## config.mk

```make
export PLATFORM = asap7
export DESIGN_NAME = axis_acc_share_sched
export DESIGN_NICKNAME = d
export VERILOG_FILES = /design/src/rtl/axis_acc_share_sched.sv
export SDC_FILE = /design/constraint.sdc
export NUM_CORES = 1
export LEC_CHECK = 0
export ABC_AREA = 1
export BUFFER_PORTS_ARGS = -buffer_cell BUFx4_ASAP7_75t_R
export CORE_UTILIZATION = 44
export CORNER = TC
export CTS_CLUSTER_DIAMETER = 50
export DETAILED_ROUTE_END_ITERATION = 8
export MAX_ROUTING_LAYER = M5
export PLACE_DENSITY_LB_ADDON = 0.25
export SLEW_MARGIN = 30
export SYNTH_ARGS = -nofsm -noshare
export SYNTH_HDL_FRONTEND = slang
export SYNTH_SLANG_ARGS = --single-unit
```

## constraint.sdc

```tcl
# times in ps, capacitances in fF
create_clock -name ACLK -period 630 [get_ports ACLK]
set_input_delay 94.5 -clock ACLK [delete_from_list [all_inputs] [get_ports ACLK]]
set_output_delay 94.5 -clock ACLK [all_outputs]
set_load 1 [all_outputs]
```

## src/rtl/axis_acc_share_sched.sv

```systemverilog
// Packet-level round-robin scheduler sharing one AXI-Stream accumulator core between
// NUM_SRC requesters: forwards the granted input packet, then returns the core's result packet.
module axis_acc_share_sched #(
  parameter int unsigned NUM_SRC = 4,
  parameter int unsigned DW      = 32,
  parameter int unsigned CNT_W   = 16
) (
  input  logic                   ACLK,
  input  logic                   ARESET,
  input  logic [NUM_SRC*DW-1:0]  S_AXIS_TDATA,
  input  logic [NUM_SRC-1:0]     S_AXIS_TVALID,
  input  logic [NUM_SRC-1:0]     S_AXIS_TLAST,
  output logic [NUM_SRC-1:0]     S_AXIS_TREADY,
  output logic [DW-1:0]          R_AXIS_TDATA,
  output logic                   R_AXIS_TLAST,
  output logic [NUM_SRC-1:0]     R_AXIS_TVALID,
  input  logic [NUM_SRC-1:0]     R_AXIS_TREADY,
  output logic [DW-1:0]          ACC_S_AXIS_TDATA,
  output logic                   ACC_S_AXIS_TVALID,
  output logic                   ACC_S_AXIS_TLAST,
  input  logic                   ACC_S_AXIS_TREADY,
  input  logic [DW-1:0]          ACC_M_AXIS_TDATA,
  input  logic                   ACC_M_AXIS_TVALID,
  input  logic                   ACC_M_AXIS_TLAST,
  output logic                   ACC_M_AXIS_TREADY,
  output logic [NUM_SRC-1:0]     GRANT,
  output logic                   BUSY,
  output logic [CNT_W-1:0]       DONE_CNT
);

  localparam int unsigned IW = (NUM_SRC > 1) ? $clog2(NUM_SRC) : 1;

  typedef enum logic [1:0] {StIdle, StFwd, StRet} state_e;

  state_e             state_q, state_d;
  logic [NUM_SRC-1:0] grant_q, grant_d;
  logic [IW-1:0]      gidx_q, gidx_d;
  logic [IW-1:0]      last_q, last_d;
  logic [CNT_W-1:0]   done_cnt_q, done_cnt_d;

  logic [IW-1:0]      pick_idx;
  logic [DW-1:0]      sel_tdata;
  logic               sel_tvalid;
  logic               sel_tlast;
  logic               fwd_last_fire;
  logic               ret_last_fire;

  // First requester after the last served one, wrapping modulo NUM_SRC.
  function automatic logic [IW-1:0] rr_pick(input logic [NUM_SRC-1:0] req,
                                            input logic [IW-1:0]      last);
    logic [IW-1:0] sel;
    logic [IW-1:0] idx;
    logic          found;
    sel   = last;
    found = 1'b0;
    for (int unsigned k = 1; k <= NUM_SRC; k++) begin
      idx = IW'((32'(last) + k) % NUM_SRC);
      if (!found && req[idx]) begin
        found = 1'b1;
        sel   = idx;
      end
    end
    return sel;
  endfunction

  assign pick_idx   = rr_pick(S_AXIS_TVALID, last_q);
  assign sel_tdata  = S_AXIS_TDATA[gidx_q*DW +: DW];
  assign sel_tvalid = S_AXIS_TVALID[gidx_q];
  assign sel_tlast  = S_AXIS_TLAST[gidx_q];

  assign fwd_last_fire = (state_q == StFwd) && sel_tvalid && ACC_S_AXIS_TREADY && sel_tlast;
  assign ret_last_fire = (state_q == StRet) && ACC_M_AXIS_TVALID && R_AXIS_TREADY[gidx_q] &&
                         ACC_M_AXIS_TLAST;

  always_comb begin
    state_d    = state_q;
    grant_d    = grant_q;
    gidx_d     = gidx_q;
    last_d     = last_q;
    done_cnt_d = done_cnt_q;
    case (state_q)
      StIdle: begin
        if (|S_AXIS_TVALID) begin
          gidx_d           = pick_idx;
          grant_d          = '0;
          grant_d[pick_idx] = 1'b1;
          state_d          = StFwd;
        end
      end
      StFwd: begin
        if (fwd_last_fire) state_d = StRet;
      end
      StRet: begin
        if (ret_last_fire) begin
          state_d    = StIdle;
          grant_d    = '0;
          last_d     = gidx_q;
          done_cnt_d = done_cnt_q + 1'b1;
        end
      end
      default: begin
        state_d = StIdle;
        grant_d = '0;
      end
    endcase
  end

  always_ff @(posedge ACLK or posedge ARESET) begin
    if (ARESET) begin
      state_q    <= StIdle;
      grant_q    <= '0;
      gidx_q     <= '0;
      last_q     <= IW'(NUM_SRC - 1);
      done_cnt_q <= '0;
    end else begin
      state_q    <= state_d;
      grant_q    <= grant_d;
      gidx_q     <= gidx_d;
      last_q     <= last_d;
      done_cnt_q <= done_cnt_d;
    end
  end

  // Data paths are pure muxes; only handshakes are gated by state.
  always_comb begin
    S_AXIS_TREADY     = '0;
    R_AXIS_TVALID     = '0;
    R_AXIS_TDATA      = ACC_M_AXIS_TDATA;
    R_AXIS_TLAST      = ACC_M_AXIS_TLAST;
    ACC_S_AXIS_TDATA  = sel_tdata;
    ACC_S_AXIS_TLAST  = sel_tlast;
    ACC_S_AXIS_TVALID = 1'b0;
    ACC_M_AXIS_TREADY = 1'b0;
    case (state_q)
      StFwd: begin
        ACC_S_AXIS_TVALID     = sel_tvalid;
        S_AXIS_TREADY[gidx_q] = ACC_S_AXIS_TREADY;
      end
      StRet: begin
        R_AXIS_TVALID[gidx_q] = ACC_M_AXIS_TVALID;
        ACC_M_AXIS_TREADY     = R_AXIS_TREADY[gidx_q];
      end
      default: ;
    endcase
  end

  assign GRANT    = grant_q;
  assign BUSY     = (state_q != StIdle);
  assign DONE_CNT = done_cnt_q;

endmodule

```

# [Word level (Yosys, flattened, before mapping)]
# Cells that the tools add are included.
[op_classes] shifts=1 magnitude_cmp=8 n_mux=36 add_sub_neg=5 eq_ne=5 n_reduce_logical=21 bitwise=3
[ops] op="$shiftx A128 B8 Y32" n=1
[ops] op="$lt A2 B3 Y1 const B" n=6
[ops] op="$add A16 B1 Y16 const B" n=1
[ops] op="$mux W4" n=4
[ops] op="$bmux W1 S2" n=7
[ops] op="$mux W1" n=14
[ops] op="$mux W2" n=7
[ops] op="$pmux W4 S3" n=1
[ops] op="$logic_and A1 B1 Y1" n=11
[ops] op="$and A4 B4 Y4" n=2
[ops] op="$ne A2 B2 Y1 const B" n=3
[ops] op="$pmux W2 S3" n=1
[ops] op="$reduce_and A3 Y1" n=2
[ops] op="$add A2 B1 Y2 const B" n=2
[ops] op="$add A2 B2 Y2 const B" n=2
[ops] op="$demux W1 S2" n=2
[ops] op="$ge A2 B1 Y1 const B" n=2
[ops] op="$reduce_and A2 Y1" n=2
[ops] op="$reduce_or A4 Y1" n=1
[ops] op="$logic_not A1 Y1" n=3
[ops] op="$eq A2 B1 Y1 const B" n=1
[ops] op="$eq A2 B2 Y1 const B" n=1
[ops] op="$logic_not A2 Y1" n=1
[ops] op="$reduce_bool A2 Y1" n=1
[ops] op="$not A1 Y1" n=1
[totals] inputBits=177 wordCells=84 reg_bits=26 output_inout_bits=97

# [Longest topological paths before layout]
# Gate-level depths: netlist of the first run.
[depth] word_depth=19 mapped_depth=10

# [Worst setup path before layout of the first run]
# OpenSTA, ideal clock, no wires.
[synth_timing] kind="register -> output" start="register gidx_q[0]" end="output ACC_S_AXIS_TDATA[26]" path_slack_ps=321.5 required_ps=535.5 path_stages_with_launch=7 arrival_ps=214.0 cell_sequence="DFFASRHQNx1 > BUFx6f > INVx2 > NOR2x1 > BUFx2 > AO22x1 > AO221x1"
[synth_via] elab_chain_cells=1
[synth_lines] element="start, declared" line="37" text="logic [IW-1:0] gidx_q, gidx_d;"
[synth_lines] element="start signal, assigned" line="118" text="gidx_q <= gidx_d;"
[synth_lines] element="$shiftx A128 B8 Y32" line="67" text="assign sel_tdata = S_AXIS_TDATA[gidx_q*DW +: DW];"
[synth_lines] element="end, declared" line="18" text="output logic [DW-1:0] ACC_S_AXIS_TDATA,"
# No other way between the ends.

# [Final worst setup path of the first run]
[layout_timing] start="register gidx_q[0]" end="output ACC_S_AXIS_TVALID"
[layout_via] elab_chain_cells=3
[layout_lines] element="$bmux W1 S2" line="68" text="assign sel_tvalid = S_AXIS_TVALID[gidx_q];"
[layout_lines] element="$mux W1 (not written as such)" line="68"
[layout_lines] element="$mux W1" line="134" text="case (state_q)"
[layout_lines] element="end, declared" line="19" text="output logic ACC_S_AXIS_TVALID,"
# No other way between the ends. The select of a mux whose other input is x is not followed.

==> key figures, run 1 <==
STA
  • Final worst slack: roughly 130 ps
  • WHS: ~57 ps
  • Max Freq: just over 2 GHz
  • Setup Viol. Count Final: 0
  • Slew HR: about a third
  • Worst slew pin tran: 207 ps
  • Final Max Tran Viols: 0
  • Hold Violations, Final: 0
  • Minimum clock period: roughly 500 ps
  • RSZ-0062 raised after global routing: no
  • Final Skew: slightly above 5 ps
  • Final period util: between 70% and 80%
  • Setup TNS: 0 ps

Pwr
  • Seq pwr share: between 10% and 20%
  • Combinational group share of total power: 79.7%
  • Sw Share: 43.2%
  • Max VDD drop: roughly 2.5 mV
  • Leakage power: approximately 54 nW
  • Tot Pwr: between 400 and 500 uW
  • PD cells: 7500 nW/um^2
  • Clk pwr share: 5.2%
  • Int Power: roughly 260 uW
  • P_sw: 200 uW

Placed design
  • Placed cell count: 579
  • Pre-CTS setup slack: 200 ps
  • DP Wirelength: ~1.1 mm
  • Gp weighted congestion: 0.575
  • I/O Buffers: ~210
  • Post-DP Area: approximately 60 sq um

Route
  • Pre-antenna DRT Iters: 5
  • Vias per inst: roughly 6.8
  • Post-Route WL: ~1.3 mm
  • WL/cell: about 2.2 microns
  • Via count: approximately 4000
  • Drc violations: 0
  • Antenna-violating nets left: 0
  • First DRT Iteration DRCs: 84

Clock tree
  • Clock transition at the registers of the reported paths: around 43 ps
  • Clock sink count: 26
  • TritonCTS clock tree: built
  • Clock buffer depth: 2
  • Setup bufs post-CTS: 0
  • Total CTS buffers: 3
  • CTS root buf: BUFx2
  • CTS resizes: 0
  • Htree depth: 1
  • Worst-Skew Late Latency: about 50 ps
  • Hold Buf Count CTS: 0

Finish
  • Final Util: 68.5%
  • P&R area growth vs syn: 51.4%
  • Share of layout cells above drive strength 1: 50.1%
  • Fin nets: roughly 690
  • Post-route cell area: around 62 sq um
  • Ant. Diodes: 0
  • Post-Layout Cell Count: 585

Run
  • Number of max-cap violations: 0

GRT
  • GRT overflow: 0
  • Largest net degree at the start of global routing: 37
  • Vias in the first global route: between 3000 and 4000
  • First-pass GRT wire length: between 1.5 and 2 mm
  • Gr usage total: 14.6%

Floorplan
  • Core area: ~90 sq um
  • I/O pins: around 270
  • Initial core utilization: 45.2%
  • Die footprint: 135 sq um
  • Die height: between 10 and 15 microns
  • # rows: 35
  • Die width: about 12 microns

Synth
  • Yosys cell types: 32
  • Top post-synthesis cells by count: 47 x BUFx2, 34 x AO22x1, 32 x AO221x1, 32 x INVx1
  • Synth area leaders: DFFASRHQNx1 24%, AO221x1 11%, AO22x1 11%, BUFx2 8.4%, OAI21x1 6.0%
  • Synthesis-stage register bit count: 26
  • Largest area contributor in the netlist: DFFASRHQNx1
  • Syn Inst Count: around 330
  • Mean Syn Cell Area: 0.125 sq um
  • Main flop type after synthesis: DFFASRHQNx1
  • Sequential share of the synthesized area: ~24%
  • Ys async rst share: 100%
  • Yosys warning total: 1
  • Most frequent cell after synthesis: BUFx2
  • Synthesized area: roughly 40 sq um
  • Share of the synthesized area in the top cell type: ~24%

Critical path
  • CP Launch Type: flip-flop
  • Slowest CP cell: DFFASRHQNx1
  • CP bufs+invs: 3
  • Critical path arrival: about 400 ps
  • Worst-path cell chain: INVx2 -> NOR2x1 -> AOI22x1 -> AND3x1 -> INVx1 -> AND2x2 -> BUFx4
  • Crit. End Element: output pin
  • CP required: 536 ps
  • Top delay family on crit path: simple AND/OR/NAND/NOR gates
  • Crit path kind: reg -> out
  • CP max FO: 36
  • Slowest stage delay, CP: 101 ps

Hold path
  • Hold Path Class: reg -> reg

Run status
  • Status: finished, final reports clean
## power by group through the flow
| stage | combinational (mW) | sequential (mW) | clock [mW] |
|---|---|---|---|
| floorplan | 0.256 | 0.0604 | 0 |
| global placement | 0.363 | 0.0715 | 0 |
| detailed placement | 0.366 | 0.0718 | 0 |
| CTS | 0.367 | 0.0703 | 0.0247 |
| global route | 0.388 | 0.0712 | 0.0262 |
| finish | 0.370 | 0.0701 | 0.0242 |
## flip-flops by register name, indices dropped and copies added (netlist names)
signal    cells
last_q        2
GRANT         4
DONE_CNT     16
state_q       2
gidx_q        2
## final timing paths
path,slack [ps],cells past startpoint,end,start
max in group asynchronous,500,2,last_q[0],ARESET
worst max register to register,227,7,DONE_CNT[11],gidx_q[0]
worst min-delay path,57,1,DONE_CNT[7],DONE_CNT[7]
worst min register to register,57,1,DONE_CNT[7],DONE_CNT[7]
worst max-delay path,134,7,ACC_S_AXIS_TVALID,gidx_q[0]
min in group asynchronous,69,2,DONE_CNT[2],ARESET
## placed cells by master (no fill, tap or decap)
| master | instances |
|---|---|
| AND2x2 | 6 |
| AOI22x1 | 2 |
| BUFx2 | 3 |
| NAND2x2 | 5 |
| BUFx8 | 1 |
| TIEHIx1 | 26 |
| DFFASRHQNx1 | 26 |
| AO21x2 | 1 |
| BUFx4 | 209 |
| AND4x1 | 2 |
| NOR2x1 | 26 |
| OA21x2 | 3 |
| NOR2x2 | 5 |
| AO31x2 | 1 |
| AO21x1 | 5 |
| NOR3x1 | 1 |
| NAND3x1 | 3 |
| XOR2x1 | 1 |
| AOI21x1 | 9 |
| AO22x1 | 34 |
| AOI211x1 | 1 |
| INVx8 | 1 |
| INVx2 | 6 |
| NAND2x1 | 19 |
| OR2x2 | 2 |
| AO221x1 | 32 |
| AND3x1 | 16 |
| OR4x1 | 2 |
| XOR2x2 | 13 |
| BUFx6f | 2 |
| INVx1 | 31 |
| OAI21x1 | 21 |
## per-layer routing
metal | wire (microns) | GRT usage (%)
M7 | 0 | -
M6 | 0 | -
M5 | 150 | 6.92
M4 | 197 | 5.82
M3 | 544 | 20.0
M2 | 410 | 22.8
## cell families after synthesis
family | share of synthesized area [%]
AND/OR/NAND/NOR | 20.9
AO/OA/AOI/OAI | 34.7
other | 0.107
XOR/XNOR | 5.53
flip-flops | 24.1
buffers and inverters | 14.7
## area by class of cell
cell class                 count  area [sq um]
multi-input combinational    210          25.0
tie                           26          1.14
sequential                    26          9.86
inverter                      38          1.85
clock buffer                   4         0.394
fill                         488          28.4
timing repair buffer         211          21.6
tap                           70          2.04
Power figures use the tool's default switching activity.
==> run 2, diff against run 1 <==
--- a/config.mk
+++ b/config.mk
@@ -7,7 +7,7 @@
 export LEC_CHECK = 0
 export ABC_AREA = 1
 export BUFFER_PORTS_ARGS = -buffer_cell BUFx4_ASAP7_75t_R
-export CORE_UTILIZATION = 44
+export CORE_UTILIZATION = 41
 export CORNER = TC
 export CTS_CLUSTER_DIAMETER = 50
 export DETAILED_ROUTE_END_ITERATION = 8
==> constraint.sdc (replaced) <==
# times in ps, capacitances in fF
create_clock -name ACLK -period 460 [get_ports ACLK]
set_input_delay 69 -clock ACLK [delete_from_list [all_inputs] [get_ports ACLK]]
set_output_delay 69 -clock ACLK [all_outputs]
set_load 1 [all_outputs]
==> key figures, run 2 (synthesis gave the netlist of run 1 again) <==
Clock tree
  • Worst-Skew Late Latency: 50 ps
  • Setup bufs post-CTS: 0
  • CTS root buf: BUFx2
  • Clock buffer depth: 2
  • TritonCTS clock tree: built
  • Htree depth: 1
  • CTS resizes: 0
  • Total CTS buffers: 3
  • Hold Buf Count CTS: 0
  • Clock transition at the registers of the reported paths: roughly 44 ps
  • Clock sink count: 26

Route
  • WL/cell: about 2.2 microns
  • First DRT Iteration DRCs: slightly above 60
  • Antenna-violating nets left: 0
  • Pre-antenna DRT Iters: 4
  • Via count: about 4000
  • M3 WL: 553 microns
  • WL M4: between 150 and 200 microns
  • M2 wire length: around 440 microns
  • Drc violations: 0
  • Vias per inst: 6.69
  • Post-Route WL: 1.30 mm

Finish
  • P&R area growth vs syn: 51.9%
  • Fin nets: 696
  • Share of layout cells above drive strength 1: about half
  • Commonest non-fill, non-tap cell in the layout: BUFx4
  • Ant. Diodes: 0
  • Most frequent cells in the layout: 209 x BUFx4, 34 x AO22x1, 32 x INVx1, 32 x AO221x1
  • Post-Layout Cell Count: 590
  • Max FFs per register: 16

STA
  • Final Max Tran Viols: 0
  • Hold Violations, Final: 0
  • Setup TNS: 0 ps
  • WHS: between 40 and 50 ps
  • Slew HR: 44.3%
  • Minimum clock period: ~440 ps
  • Final period util: 95.2%
  • Worst slew pin tran: about 180 ps
  • Final worst slack: 22.0 ps
  • Max Freq: around 2.3 GHz
  • RSZ-0062 raised after global routing: no
  • Final Skew: 4.56 ps
  • Setup Viol. Count Final: 0

Critical path
  • Worst-path cell chain: INVx2 -> NOR2x1 -> BUFx3 -> AO22x1 -> AO221x1 -> BUFx4
  • RR Endpoint: GRANT[0]
  • Crit path depth: 6
  • CP max FO: 26
  • Slowest stage delay, CP: roughly 100 ps
  • Slowest CP cell: DFFASRHQNx1
  • CP Launch Type: flip-flop
  • CP bufs+invs: 3
  • Worst r2r path cells: 8
  • Crit. End Element: output pin
  • Critical path arrival: 369 ps
  • Worst Setup EP: ACC_S_AXIS_TDATA[8]
  • Top delay family on crit path: buffers and inverters
  • CP required: a little under 400 ps
  • Crit path kind: reg -> out
  • Worst Setup SP: gidx_q[0]
  • R2R setup slack: between 100 and 150 ps
  • Worst r2r src: last_q[0]

GRT
  • Gr usage total: around 14%
  • Largest net degree at the start of global routing: 37
  • GRT overflow: 0
  • First-pass GRT wire length: 2.02 mm
  • Vias in the first global route: 3830

Pwr
  • PD cells: slightly above 10000 nW/um^2
  • Max VDD drop: just over 4 mV
  • Tot Pwr: ~630 uW
  • Leakage power: approximately 55 nW

Floorplan
  • Die height: 12.0 microns
  • Core area: 96.6 sq um
  • I/O pins: around 270
  • Initial core utilization: between 40% and 50%
  • Die footprint: roughly 140 sq um
  • # rows: 36
  • Die width: 12.0 microns

Placed design
  • Placed cell count: 586
  • Pre-CTS setup slack: approximately 87 ps
  • Gp weighted congestion: ~0.6
  • I/O Buffers: around 210
  • DP Wirelength: between 1 and 1.5 mm

Run
  • Number of max-cap violations: 0

Run status
  • Status: finished, final reports clean

Hold path
  • Hold Path Class: in -> async
[run 2: changes by cell type in the layout (fill, tap and decap cells not counted), sizes merged]
cell / before / now
BUF: 215 / 218
[run 2: how the worst min path moves through the flow]
stage | from | end | slack, ps | depth (start not counted)
floorplan | DONE_CNT[7] | DONE_CNT[7] | 55 | 1
global placement | DONE_CNT[7] | DONE_CNT[7] | 57 | 1
detailed placement | DONE_CNT[7] | DONE_CNT[7] | 58 | 1
CTS | ARESET | DONE_CNT[10] | 45 | 2
global route | ARESET | DONE_CNT[10] | 47 | 2
finish | ARESET | DONE_CNT[10] | 46 | 2
[run 2: per-stage QoR]
stage          utilization, %  instance area (sq um)
6_report                 64.3                   62.1
5_1_grt                  64.3                   62.1
4_1_cts                  64.3                   62.1
3_5_place_dp             63.9                   61.7
3_3_place_gp             63.9                   61.7
2_1_floorplan               -                   42.0
[run 2: final cells by class]
| type | instances | area (sq um) |
|---|---|---|
| tap | 72 | 2.10 |
| tie | 26 | 1.14 |
| clock buffer | 4 | 0.394 |
| inverter | 38 | 1.84 |
| sequential | 26 | 9.86 |
| multi-input combinational | 210 | 25.0 |
| timing repair buffer | 214 | 21.8 |
| fill | 534 | 34.5 |
[run 2: routing by layer]
metal / vias to the layer above / track usage, % / part of all wire, %
M3: 343 / 19.4 / 43
M2: 1945 / 22.8 / 34
M6: 0 / - / 0
M5: 0 / 5.81 / 10
M4: 175 / 4.62 / 13
M7: - / - / 0
M1: 1482 / - / -
[run 2: power breakdown]
part | switching [mW] | internal (mW) | leakage [nW] | total (mW)
clock | 0.0195 | 0.0141 | 0.443 | 0.0336
sequential | 0.0244 | 0.0721 | 4.29 | 0.0966
combinational | 0.232 | 0.272 | 49.8 | 0.503
total | 0.276 | 0.358 | 54.6 | 0.634
==> run 3, diff against run 2 <==
--- a/config.mk
+++ b/config.mk
@@ -7,7 +7,9 @@
 export LEC_CHECK = 0
 export ABC_AREA = 1
 export BUFFER_PORTS_ARGS = -buffer_cell BUFx4_ASAP7_75t_R
-export CORE_UTILIZATION = 41
+export CELL_PAD_IN_SITES_DETAIL_PLACEMENT = 0
+export CELL_PAD_IN_SITES_GLOBAL_PLACEMENT = 1
+export CORE_UTILIZATION = 28
 export CORNER = TC
 export CTS_CLUSTER_DIAMETER = 50
 export DETAILED_ROUTE_END_ITERATION = 8
==> key figures, run 3 (synthesis gave the netlist of run 1 again) <==
Run status
  • Status: finished, final reports clean

Route
  • Vias per inst: between 6 and 7
  • Post-Route WL: 1.37 mm
  • M3 WL: between 500 and 600 microns
  • WL/cell: about 2.3 microns
  • Drc violations: 0
  • Via count: just under 4000
  • Pre-antenna DRT Iters: 4
  • M2 wire length: ~460 microns
  • Antenna-violating nets left: 0
  • WL M4: 168 microns
  • First DRT Iteration DRCs: 96

GRT
  • Grt peak-use layer: M2
  • M3 usage: approximately 16%
  • GR Layer Usage M4: around 3%
  • Vias in the first global route: about 4000
  • GRT overflow: 0
  • First-pass GRT wire length: 2.03 mm
  • Largest net degree at the start of global routing: 37
  • Gr usage total: a little over a tenth
  • M2 Use GR: between 15 and 20%

Placed design
  • I/O Buffers: about 210
  • DP Wirelength: between 1 and 1.5 mm
  • Gp weighted congestion: approximately 0.7
  • Post-DP Area: slightly above 60 sq um

Clock tree
  • Worst-Skew Late Latency: around 54 ps
  • Clock sink count: 26
  • Total CTS buffers: 3
  • TritonCTS clock tree: built
  • Hold Buf Count CTS: 0
  • Clock transition at the registers of the reported paths: about 27 ps
  • Setup bufs post-CTS: 0
  • CTS root buf: BUFx4
  • Clock buffer depth: 2
  • Htree depth: 1
  • CTS resizes: 0

Critical path
  • Crit. End Element: output pin
  • Crit path kind: reg -> out
  • CP max FO: 23
  • CP Launch Type: flip-flop
  • Critical path arrival: approximately 360 ps
  • CP required: ~390 ps

Finish
  • Share of layout cells above drive strength 1: about half
  • Layout fillers: between 700 and 800
  • Commonest non-fill, non-tap cell in the layout: BUFx4
  • Most frequent cells in the layout: 212 x BUFx4, 34 x AO22x1, 32 x INVx1, 32 x AO221x1
  • Post-route cell area: 62.5 sq um
  • Max FFs per register: 16
  • Ant. Diodes: 0
  • P&R area growth vs syn: 53.0%
  • Fin nets: 697

Floorplan
  • Die height: 14.1 microns
  • Die footprint: roughly 200 sq um
  • Initial core utilization: between 20 and 30%
  • Die width: between 10 and 15 microns
  • I/O pins: about 270
  • Core area: around 140 sq um
  • # rows: 44

STA
  • Max Freq: 2.31 GHz
  • Final Max Tran Viols: 0
  • Final Skew: 3.16 ps
  • Minimum clock period: 433 ps
  • Setup TNS: 0 ps
  • RSZ-0062 raised after global routing: no
  • Hold Violations, Final: 0
  • Worst slew pin tran: roughly 160 ps
  • Slew HR: 49.8%
  • Setup Viol. Count Final: 0
  • Final period util: 94.1%

Pwr
  • Leakage power: between 50 and 60 nW
  • Max VDD drop: ~2.2 mV
  • PD cells: roughly 10000 nW/um^2

Run
  • Number of max-cap violations: 0

Hold path
  • Hold Path Class: in -> async
[run 3: final cells by class]
type	instances	area, sq um	share of cell area (%)
Tap cell	88	2.57	4.10
Tie cell	26	1.14	1.82
Multi-Input combinational cell	210	25.0	39.9
Clock buffer	3	0.306	0.490
Inverter	38	1.84	2.94
Sequential cell	26	9.86	15.8
Timing Repair Buffer	215	21.9	34.9
[run 3: path summary, 6_finish.rpt]
path / slack, ps / endpoint / start / cells after the start
worst max-delay path: 27 / ACC_S_AXIS_TDATA[26] / gidx_q[0] / 5
worst min-delay path: 41 / state_q[1] / ARESET / 2
worst max register to register: 119 / GRANT[0] / last_q[0] / 8
worst min register to register: 57 / DONE_CNT[7] / DONE_CNT[7] / 1
max in group asynchronous: 341 / DONE_CNT[9] / ARESET / 3
min in group ACLK: 57 / DONE_CNT[7] / DONE_CNT[7] / 1
[run 3: critical path, cell delays in order (launching register included)]
cell,delay (ps)
DFFASRHQNx1,96
NOR2x1,66
BUFx3,51
AO22x1,32
AO221x1,31
BUFx4,28
[run 3: power by group]
part | switching (mW) | internal (mW) | leakage, nW | total, mW
combinational | 0.233 | 0.273 | 50.0 | 0.505
sequential | 0.0238 | 0.0724 | 4.29 | 0.0962
clock | 0.0191 | 0.0120 | 0.358 | 0.0311
[run 3: stage by stage]
step	total power [mW]	util [%]	hold WS, ps	setup WS [ps]	instances
after global placement	0.605	43.5	57.8	92.9	603
after floorplan	0.433	-	55.2	177	352
final	0.633	43.7	40.5	27.3	606
after detailed placement	0.608	43.5	58.0	89.3	603
after global routing	0.663	43.7	43.8	10.4	606
after CTS	0.639	43.7	44.7	27.5	606
[run 3: per-layer routing]
metal	part of all wire, %	vias up
M1	-	1484
M2	34	1995
M3	43	293
M4	12	176
M5	11	0
M6	0	0
M7	0	-
